==> config.mk <==
export PLATFORM = asap7
export DESIGN_NAME = aha_axi_sif_rd_data_buf
export DESIGN_NICKNAME = d
export VERILOG_FILES = /design/src/rtl/aha_axi_sif_rd_data_buf.sv
export SDC_FILE = /design/constraint.sdc
export NUM_CORES = 2
export LEC_CHECK = 0
export BUFFER_PORTS_ARGS = -buffer_cell BUFx4_ASAP7_75t_R
export CAP_MARGIN = 10
export CORE_MARGIN = 2
export CORE_UTILIZATION = 40
export CORNER = BC
export CTS_CLUSTER_SIZE = 16
export DETAILED_ROUTE_END_ITERATION = 16
export PLACE_DENSITY = 0.62
export SLEW_MARGIN = 30
export SYNTH_ARGS = -nofsm -noshare
export SYNTH_HDL_FRONTEND = slang
export SYNTH_SLANG_ARGS = --single-unit
==> constraint.sdc <==
# times in ps, capacitances in fF
create_clock -name ACLK -period 290 [get_ports ACLK]
set_input_delay 0 -clock ACLK [delete_from_list [all_inputs] [get_ports ACLK]]
set_output_delay 0 -clock ACLK [all_outputs]
set_load 10 [all_outputs]
==> src/rtl/aha_axi_sif_rd_data_buf.sv <==
// ----------------------------------------------------------------------------
// aha_axi_sif_rd_data_buf
//
// AXI4 read-data return buffer that sits between the SIF read port and the
// AXI R channel. It keeps a queue of outstanding AR bursts ({ID, LEN}) and
// buffers SIF read beats in a data FIFO with backpressure to SIF. From these
// it generates RID, RLAST and RRESP for each burst.
//
// Optional feature macro: AHA_SIF_RD_ERR_EN
//   When this macro is defined, the SIF_RD_ERR port exists and each data FIFO
//   entry carries an error bit. A beat that was stored with err=1 is returned
//   with RRESP=SLVERR. When it is undefined, RRESP is always OKAY.
//
// Ports
//   ACLK, ARESETn                 clock, asynchronous active-low reset
//   ARID, ARLEN, ARVALID, ARREADY observed AR channel (push to burst queue)
//   CMD_FULL                      burst queue full (upstream gates ARREADY)
//   ERR_OVF                       sticky: an AR was dropped on a full queue
//   RREADY, RVALID, RLAST, RID,
//   RRESP, RDATA                  AXI R channel
//   SIF_RD_DATA, SIF_RD_VALID,
//   SIF_RD_READY, SIF_RD_ERR      SIF read beat input
// ----------------------------------------------------------------------------
module aha_axi_sif_rd_data_buf #(
    parameter int DATA_W  = 64,
    parameter int ID_W    = 4,
    parameter int DEPTH   = 32,
    parameter int MAX_OUT = 4
) (
    input  logic              ACLK,
    input  logic              ARESETn,
    input  logic [ID_W-1:0]   ARID,
    input  logic [7:0]        ARLEN,
    input  logic              ARVALID,
    input  logic              ARREADY,
    output logic              CMD_FULL,
    output logic              ERR_OVF,
    input  logic              RREADY,
    output logic              RVALID,
    output logic              RLAST,
    output logic [ID_W-1:0]   RID,
    output logic [1:0]        RRESP,
    output logic [DATA_W-1:0] RDATA,
`ifdef AHA_SIF_RD_ERR_EN
    input  logic              SIF_RD_ERR,
`endif
    input  logic [DATA_W-1:0] SIF_RD_DATA,
    input  logic              SIF_RD_VALID,
    output logic              SIF_RD_READY
);

    localparam int DLVL_W = $clog2(DEPTH + 1);
    localparam int DPTR_W = $clog2(DEPTH);
    localparam int CLVL_W = $clog2(MAX_OUT + 1);
    localparam int CPTR_W = (MAX_OUT > 1) ? $clog2(MAX_OUT) : 1;
`ifdef AHA_SIF_RD_ERR_EN
    localparam int ENTRY_W = DATA_W + 1;
`else
    localparam int ENTRY_W = DATA_W;
`endif

    // Advance a burst-queue pointer. MAX_OUT may be 1, so the wrap is explicit.
    function automatic logic [CPTR_W-1:0] cptr_inc(input logic [CPTR_W-1:0] p);
        if (p == CPTR_W'(MAX_OUT - 1)) begin
            return {CPTR_W{1'b0}};
        end else begin
            return p + CPTR_W'(1);
        end
    endfunction

    // Data FIFO state
    logic [ENTRY_W-1:0] dmem_r [DEPTH];
    logic [DPTR_W-1:0]  dwr_ptr_r;
    logic [DPTR_W-1:0]  drd_ptr_r;
    logic [DLVL_W-1:0]  dlvl_r;

    // Burst queue state
    logic [ID_W-1:0]    cmem_id_r  [MAX_OUT];
    logic [7:0]         cmem_len_r [MAX_OUT];
    logic [CPTR_W-1:0]  cwr_ptr_r;
    logic [CPTR_W-1:0]  crd_ptr_r;
    logic [CLVL_W-1:0]  clvl_r;

    logic [7:0]         beat_cnt_r;
    logic               err_ovf_r;

    logic               sif_ready_s;
    logic               d_push_s;
    logic               d_pop_s;
    logic               c_full_s;
    logic               ar_hs_s;
    logic               c_push_s;
    logic               c_pop_s;
    logic               ovf_s;
    logic               rvalid_s;
    logic               rlast_s;
    logic [ENTRY_W-1:0] dhead_s;
    logic [ENTRY_W-1:0] entry_s;

`ifdef AHA_SIF_RD_ERR_EN
    assign entry_s = {SIF_RD_ERR, SIF_RD_DATA};
`else
    assign entry_s = SIF_RD_DATA;
`endif

    // Ready depends only on the registered level, never on a same-cycle pop.
    assign sif_ready_s = (dlvl_r < DLVL_W'(DEPTH));
    assign d_push_s    = SIF_RD_VALID & sif_ready_s;
    assign dhead_s     = dmem_r[drd_ptr_r];

    assign c_full_s    = (clvl_r == CLVL_W'(MAX_OUT));
    assign ar_hs_s     = ARVALID & ARREADY;

    // R is offered only when both a beat and its burst are available.
    assign rvalid_s    = (dlvl_r != {DLVL_W{1'b0}}) & (clvl_r != {CLVL_W{1'b0}});
    assign rlast_s     = rvalid_s & (beat_cnt_r == cmem_len_r[crd_ptr_r]);
    assign d_pop_s     = rvalid_s & RREADY;
    assign c_pop_s     = d_pop_s & rlast_s;

    // A full queue still accepts an AR when the head burst retires that cycle.
    assign c_push_s    = ar_hs_s & (~c_full_s | c_pop_s);
    assign ovf_s       = ar_hs_s & c_full_s & ~c_pop_s;

    // Data FIFO storage write (storage needs no reset; outputs are masked by RVALID).
    always_ff @(posedge ACLK) begin
        if (d_push_s) begin
            dmem_r[dwr_ptr_r] <= entry_s;
        end
    end

    // Data FIFO pointers and level.
    always_ff @(posedge ACLK or negedge ARESETn) begin
        if (!ARESETn) begin
            dwr_ptr_r <= {DPTR_W{1'b0}};
            drd_ptr_r <= {DPTR_W{1'b0}};
            dlvl_r    <= {DLVL_W{1'b0}};
        end else begin
            if (d_push_s) begin
                dwr_ptr_r <= dwr_ptr_r + DPTR_W'(1);
            end
            if (d_pop_s) begin
                drd_ptr_r <= drd_ptr_r + DPTR_W'(1);
            end
            case ({d_push_s, d_pop_s})
                2'b10:   dlvl_r <= dlvl_r + DLVL_W'(1);
                2'b01:   dlvl_r <= dlvl_r - DLVL_W'(1);
                default: dlvl_r <= dlvl_r;
            endcase
        end
    end

    // Burst queue storage, pointers and level.
    always_ff @(posedge ACLK or negedge ARESETn) begin
        if (!ARESETn) begin
            for (int i = 0; i < MAX_OUT; i++) begin
                cmem_id_r[i]  <= {ID_W{1'b0}};
                cmem_len_r[i] <= 8'd0;
            end
            cwr_ptr_r <= {CPTR_W{1'b0}};
            crd_ptr_r <= {CPTR_W{1'b0}};
            clvl_r    <= {CLVL_W{1'b0}};
        end else begin
            if (c_push_s) begin
                cmem_id_r[cwr_ptr_r]  <= ARID;
                cmem_len_r[cwr_ptr_r] <= ARLEN;
                cwr_ptr_r             <= cptr_inc(cwr_ptr_r);
            end
            if (c_pop_s) begin
                crd_ptr_r <= cptr_inc(crd_ptr_r);
            end
            case ({c_push_s, c_pop_s})
                2'b10:   clvl_r <= clvl_r + CLVL_W'(1);
                2'b01:   clvl_r <= clvl_r - CLVL_W'(1);
                default: clvl_r <= clvl_r;
            endcase
        end
    end

    // Beat counter within the head burst and sticky overflow flag.
    always_ff @(posedge ACLK or negedge ARESETn) begin
        if (!ARESETn) begin
            beat_cnt_r <= 8'd0;
            err_ovf_r  <= 1'b0;
        end else begin
            if (d_pop_s) begin
                if (rlast_s) begin
                    beat_cnt_r <= 8'd0;
                end else begin
                    beat_cnt_r <= beat_cnt_r + 8'd1;
                end
            end
            if (ovf_s) begin
                err_ovf_r <= 1'b1;
            end
        end
    end

    // R channel outputs, zeroed while no beat is offered.
    always_comb begin
        RVALID = rvalid_s;
        RLAST  = rlast_s;
        RDATA  = {DATA_W{1'b0}};
        RID    = {ID_W{1'b0}};
        RRESP  = 2'b00;
        if (rvalid_s) begin
            RDATA = dhead_s[DATA_W-1:0];
            RID   = cmem_id_r[crd_ptr_r];
`ifdef AHA_SIF_RD_ERR_EN
            RRESP = dhead_s[DATA_W] ? 2'b10 : 2'b00;
`else
            RRESP = 2'b00;
`endif
        end else begin
            RDATA = {DATA_W{1'b0}};
            RID   = {ID_W{1'b0}};
            RRESP = 2'b00;
        end
    end

    assign CMD_FULL     = c_full_s;
    assign ERR_OVF      = err_ovf_r;
    assign SIF_RD_READY = sif_ready_s;

endmodule

Yosys cells after proc, flatten, opt, wreduce, memory -nomap -nowiden
Memory sizes are Yosys's and may differ from the RTL's.
Index checks and enable logic that the tools add are counted.
{"block": "totals", "reg_bits": 80, "n_memories": 1, "ramBits": 2048}
{"name": "dmem_r", "words": 32, "word_bits": 64, "rd": 1, "rd_ports_with_merged_regs": 0, "write_ports": 1, "line_no": "72", "rtl": "logic [ENTRY_W-1:0] dmem_r [DEPTH];"}
{"block": "classes", "n_reduce_logical": 5, "add_sub_neg": 9, "n_mux": 21, "n_eq_ne": 8, "n_bitwise": 14, "n_lt_le_gt_ge": 4}
{"op": "2-to-1 mux 64 bit", "n": 1}
{"op": "bitwise mux 32 bit", "n": 1}
{"op": "2-to-1 mux 8 bit", "n": 4}
{"op": "binary-select mux 8 bit (select 2 bit)", "n": 1}
{"op": "bitwise mux 16 bit", "n": 1}
{"op": "demux 8 bit (select 2 bit)", "n": 1}
{"op": "2-to-1 mux 4 bit", "n": 4}
{"op": "case mux 6 bit (2 select lines)", "n": 1}
{"op": "adder 5 x 1 -> 5 bit, second input constant", "n": 2}
{"op": "bitwise AND 1 bit", "n": 9}
{"op": "adder 8 x 1 -> 8 bit, second input constant", "n": 1}
{"op": "binary-select mux 4 bit (select 2 bit)", "n": 1}
{"op": "demux 4 bit (select 2 bit)", "n": 1}
{"op": "equality test 2 bit, second input constant", "n": 4}
{"op": "equality test 8 bit", "n": 1}
{"op": "adder 6 x 1 -> 6 bit, second input constant", "n": 1}
{"op": ">= comparator 3 bit, second input constant", "n": 2}
{"op": "< comparator 6 bit, second input constant", "n": 1}
{"op": "NOT 2 -> 3 bit", "n": 2}
{"op": "case mux 3 bit (2 select lines)", "n": 1}
{"op": "nonzero test 6 bit", "n": 1}
{"op": "subtractor 6 x 1 -> 6 bit, second input constant", "n": 1}
{"op": "adder 2 x 1 -> 2 bit, second input constant", "n": 2}
{"op": "equality test 2 x 1 -> 1 bit, second input constant", "n": 2}
{"op": "other kinds (11)", "n": 15}

Longest topological paths before layout
{"block": "logic_depth", "word_depth": 11, "depth_mapped": 11, "mapped_depth_nobuf": 10}

Worst setup path after synthesis
Ideal clock, no wire load.
{"block": "synth_path", "path_type": "register to register", "from": "register dlvl_r[5]", "to": "register dlvl_r[4]", "n_path_buf": 0, "period_less_slack_ps": 298.1, "setup_ps": 14.7, "slack_ps": -8.1, "arrival_ps": 283.4, "path_stages_with_launch": 10, "t_required_ps": 275.3, "cell_sequence": "DFFASRHQNx1 > AND4x1 > NOR2x2 > AND2x2 > NAND2x1 > INVx1 > FAx1 > AND4x1 > AO21x1 > XNOR2x2"}
{"block": "synth_via", "elab_chain_cells": 5, "word_cells_on_any_way": 9, "classes_between": "order compare: 1; eq/ne: 2; mux: 1; bitwise: 3; reduce/logical: 2"}
{"element": "from (decl)", "line_no": "75", "rtl": "logic [DLVL_W-1:0] dlvl_r;"}
{"element": "from (signal assigned)", "line_no": "136", "rtl": "dlvl_r <= {DLVL_W{1'b0}};"}
{"element": "from (signal assigned)", "line_no": "145", "rtl": "2'b10: dlvl_r <= dlvl_r + DLVL_W'(1);"}
{"element": "from (signal assigned)", "line_no": "146", "rtl": "2'b01: dlvl_r <= dlvl_r - DLVL_W'(1);"}
{"element": "parallel branches: the longest is 5 deep, another holds < comparator 6 bit"}
Parallel ways; which one is timed is not known.
A chain may end at the register's enable or synchronous reset.

Final worst setup path
{"block": "layout_path", "from": "register drd_ptr_r[1]", "to": "output port RDATA[51]"}
{"block": "layout_via", "elab_chain_cells": 2}
{"element": "from (decl)", "line_no": "74", "rtl": "logic [DPTR_W-1:0] drd_ptr_r;"}
{"element": "from (signal assigned)", "line_no": "135", "rtl": "drd_ptr_r <= {DPTR_W{1'b0}};"}
{"element": "from (signal assigned)", "line_no": "142", "rtl": "drd_ptr_r <= drd_ptr_r + DPTR_W'(1);"}
{"element": "memory (32 x 64 bit)"}
{"element": "2-to-1 mux 64 bit", "line_no": "205", "rtl": "if (rvalid_s) begin"}
{"element": "to (decl)", "line_no": "43", "rtl": "output logic [DATA_W-1:0] RDATA,"}
No other way between the ends.

==> metrics <==
first-pass GRT wire length=53.3 mm; post-route setup slack=-106 ps; Nets=12497; syn avg cell area=0.122 sq um; H-Tree Depth=4; DP Wirelength=21.9 mm; insertion delay to the later sink of the worst-skew pair=97 ps; sequential area share after synthesis=43.5%; Worst R2R End=cwr_ptr_r[1]$_DFFE_PN0P_; Synth Cell Area=1440 sq um; clock root buffer=BUFx16f; critical-path cell list=BUFx6f, BUFx3, INVx3, BUFx12f, BUFx4, OA211x2, OR3x1, AND3x1, OR3x1, AND3x1, BUFx6f; die span in y=64.1 microns; die area=4100 sq um; number of CTS-inserted buffers=155; P&R area growth vs syn=13.5%; CP arrival=396 ps; routability congestion estimate=0.562; crit path kind=flop to primary output; Final min period=396 ps; I/O Buffers=154; register bit count reported by yosys=2128; CP max stage cell=DFFASRHQNx1; DRT M2 WL=14.9 mm; antenna-violating nets left=0; multi-input logic area=693 sq um; Via density=8.01; largest net degree at the start of global routing=82; Sequential Power Share=33.7%; DR WL M4=3.81 mm; TNS Setup=-6739 ps; Mapped Cells=11785; Total GRT Usage=10.2%; Routed M3 length=18.4 mm; Hold WC Path Type=input pin to async pin; max frequency=2520 MHz; critical-path maximum fanout=23; sinks on the clock net=2128; final core utilization=45.7%; yosys warns=1; Iteration-0 DRC Markers=2411; max incr delay on CP=45 ps; CP Capture Type=primary output; RSZ-0062 raised after global routing=yes; worst flop-to-flop path startpoint=crd_ptr_r[0]$_DFFE_PN0P_; Netlist cell types=34; switching share of power=33.7%; detailed-route via count=104889; failing checks=setup timing; r2r setup slk=-24 ps; FF-to-FF path depth=12; skew final=9.31 ps; Worst Path Required=290 ps; vias in the first global route=90705; DIE WIDTH=64.1 microns; most frequent cells in the layout=AO21x1, NOR2x1, DFFHQNx1; Internal Power=0.0416 W; worst slew pin tran=236 ps; Clk pwr share=18.1%; core area=3580 sq um; CTS Buffer Depth=4; Pre-Repair DR Iteration Count=5; WHS=13.8 ps; Post-route DRC=0; Hold Fails Final Rpt=0; register area=628 sq um; CTS tree=done; P_sw=0.0211 W; initial core utilization=40.3%; max-cap viol count=0; leak pwr=1090 nW; final WL=37.8 mm; Worst-path clk slew=12 ps; Max transition margin=26.2%; CP startpoint kind=flop; n_diodes=0; Wirelength per Cell=2.89 microns; Tcrit/Tclk final=137%; commonest non-fill, non-tap cell in the layout=AO21x1; fill count=16722; Logic pwr share=48.2%; grt ovf=0; pwr dens=38300 nW/um^2; ratio of cells with drive above 1 in the final layout=24.0%; worst vdd ir=11.2 mV; Pwr Total=0.0627 W; max-slew violation count=0; Finish-stage setup viols=122; num ports=157; outcome=finished, violations left; row cnt=221
-- power by group through the flow --
| stage | Combinational [W] | Sequential, W | Clock, W |
|---|---|---|---|
| after floorplan | 0.0221 | 0.0211 | 0 |
| after global placement | 0.0259 | 0.0214 | 0 |
| after detailed placement | 0.0260 | 0.0214 | 0 |
| after CTS | 0.0278 | 0.0211 | 0.0114 |
| after global routing | 0.0313 | 0.0213 | 0.0117 |
| final | 0.0302 | 0.0211 | 0.0114 |
-- timing repair --
item | CTS | global route
hold buffers | 657 | 0
hold endpoints to repair | 2208 | 0
setup endpoints to repair | 69 | 102
cloned | 25 | 96
setup buffers | 34 | 71
pin swaps | 61 | 194
-- routing by layer --
layer | GRT usage (%) | up-vias | share of wire, %
M6 | 0 | 0 | 0.013
M5 | 1.37 | 2 | 1.7
M1 | - | 39648 | -
M2 | 25.2 | 58521 | 39
M7 | 0 | - | 0
M4 | 1.83 | 444 | 10
M3 | 21.1 | 6274 | 49
-- cells by family (layout without fill, tap and decap cells) --
group | Yosys count | count (layout) | synth area share [%]
flip-flops | 2128 | 2128 | 43.5
AO/OA/AOI/OAI | 3181 | 3181 | 21.5
buffers and inverters | 2221 | 2791 | 9.05
adder cells (fa/ha/maj) | 1 | 1 | 0.0141
AND/OR/NAND/NOR | 4224 | 4224 | 25.6
other | 2 | 82 | 0.00606
XOR/XNOR | 28 | 28 | 0.312
-- worst max-delay path, delay by kind of cell, from the launching register on --
family | cells | cell delay (ps)
buf+inv | 6 | 118
simple gates | 4 | 77
flops | 1 | 45
compound gates | 1 | 30
-- layout make-up --
cell class / instances / share of cell area, %
repair buffers: 1510 / 10.7
repair inverters: 1 / 0.00445
flip-flops and latches: 2128 / 38.3
multi-input cells: 7434 / 42.3
clock inverters: 8 / 0.0935
inverters: 1102 / 2.96
clock buffers: 170 / 4.20
well taps: 665 / 1.18
tie cells: 82 / 0.219
-- worst max path at each step --
| stage | slack, ps | start | cells after the start | end |
|---|---|---|---|---|
| after CTS | -114 | drd_ptr_r[0]$_DFFE_PN0P_ | 9 | RDATA[55] |
| after detailed placement | 0.9 | drd_ptr_r[0]$_DFFE_PN0P_ | 10 | RDATA[28] |
| after global placement | 1 | drd_ptr_r[0]$_DFFE_PN0P_ | 10 | RDATA[32] |
| final | -106 | drd_ptr_r[1]$_DFFE_PN0P_ | 11 | RDATA[51] |
| after floorplan | 3 | dlvl_r[5]$_DFFE_PN0P_ | 9 | dlvl_r[4]$_DFFE_PN0P_ |
| after global routing | -123 | drd_ptr_r[1]$_DFFE_PN0P_ | 11 | RDATA[49] |
-- cell usage after synthesis (all sizes together) --
| master | instances | area (sq um) |
|---|---|---|
| AND2 | 30 | 2.62 |
| AND3 | 348 | 30.4 |
| AND4 | 8 | 0.816 |
| AND5 | 4 | 0.467 |
| AO21 | 2065 | 181 |
| AO22 | 1 | 0.131 |
| AO32 | 1 | 0.117 |
| AOI21 | 3 | 0.350 |
| AOI22 | 2 | 0.292 |
| BUF | 1119 | 82.4 |
| DFFASRHQN | 80 | 30.3 |
| DFFHQN | 2048 | 597 |
| FA | 1 | 0.204 |
| INV | 1102 | 48.2 |
| NAND2 | 1056 | 92.4 |
| NOR2 | 2067 | 181 |
| NOR3 | 2 | 0.321 |
| OA21 | 59 | 6.02 |
| OA211 | 1043 | 122 |
| OAI21 | 5 | 0.583 |
| OAI22 | 2 | 0.292 |
| OR2 | 3 | 0.262 |
| OR3 | 699 | 61.1 |
| OR4 | 5 | 0.510 |
| OR5 | 2 | 0.233 |
| TIEHI | 1 | 0.0437 |
| TIELO | 1 | 0.0437 |
| XNOR2 | 22 | 3.54 |
| XOR2 | 6 | 0.962 |
-- registers in the layout, summed over array words and instances, names as in the netlist, 3 cells and up --
register    count
cmem_len_r     32
drd_ptr_r       5
beat_cnt_r      8
dmem_r       2048
dlvl_r          6
clvl_r          3
dwr_ptr_r       5
cmem_id_r      16
-- metrics by stage --
stage / worst slack, ps / instance area, sq um / cells
after global placement: 1.23 / 1460 / 12050
after detailed placement: 0.869 / 1460 / 12050
after global routing: -123 / 1640 / 13100
after CTS: -114 / 1600 / 12944
after floorplan: 3.29 / 1450 / 11865
final: -106 / 1640 / 13100
(Power assumes the default switching activity.)
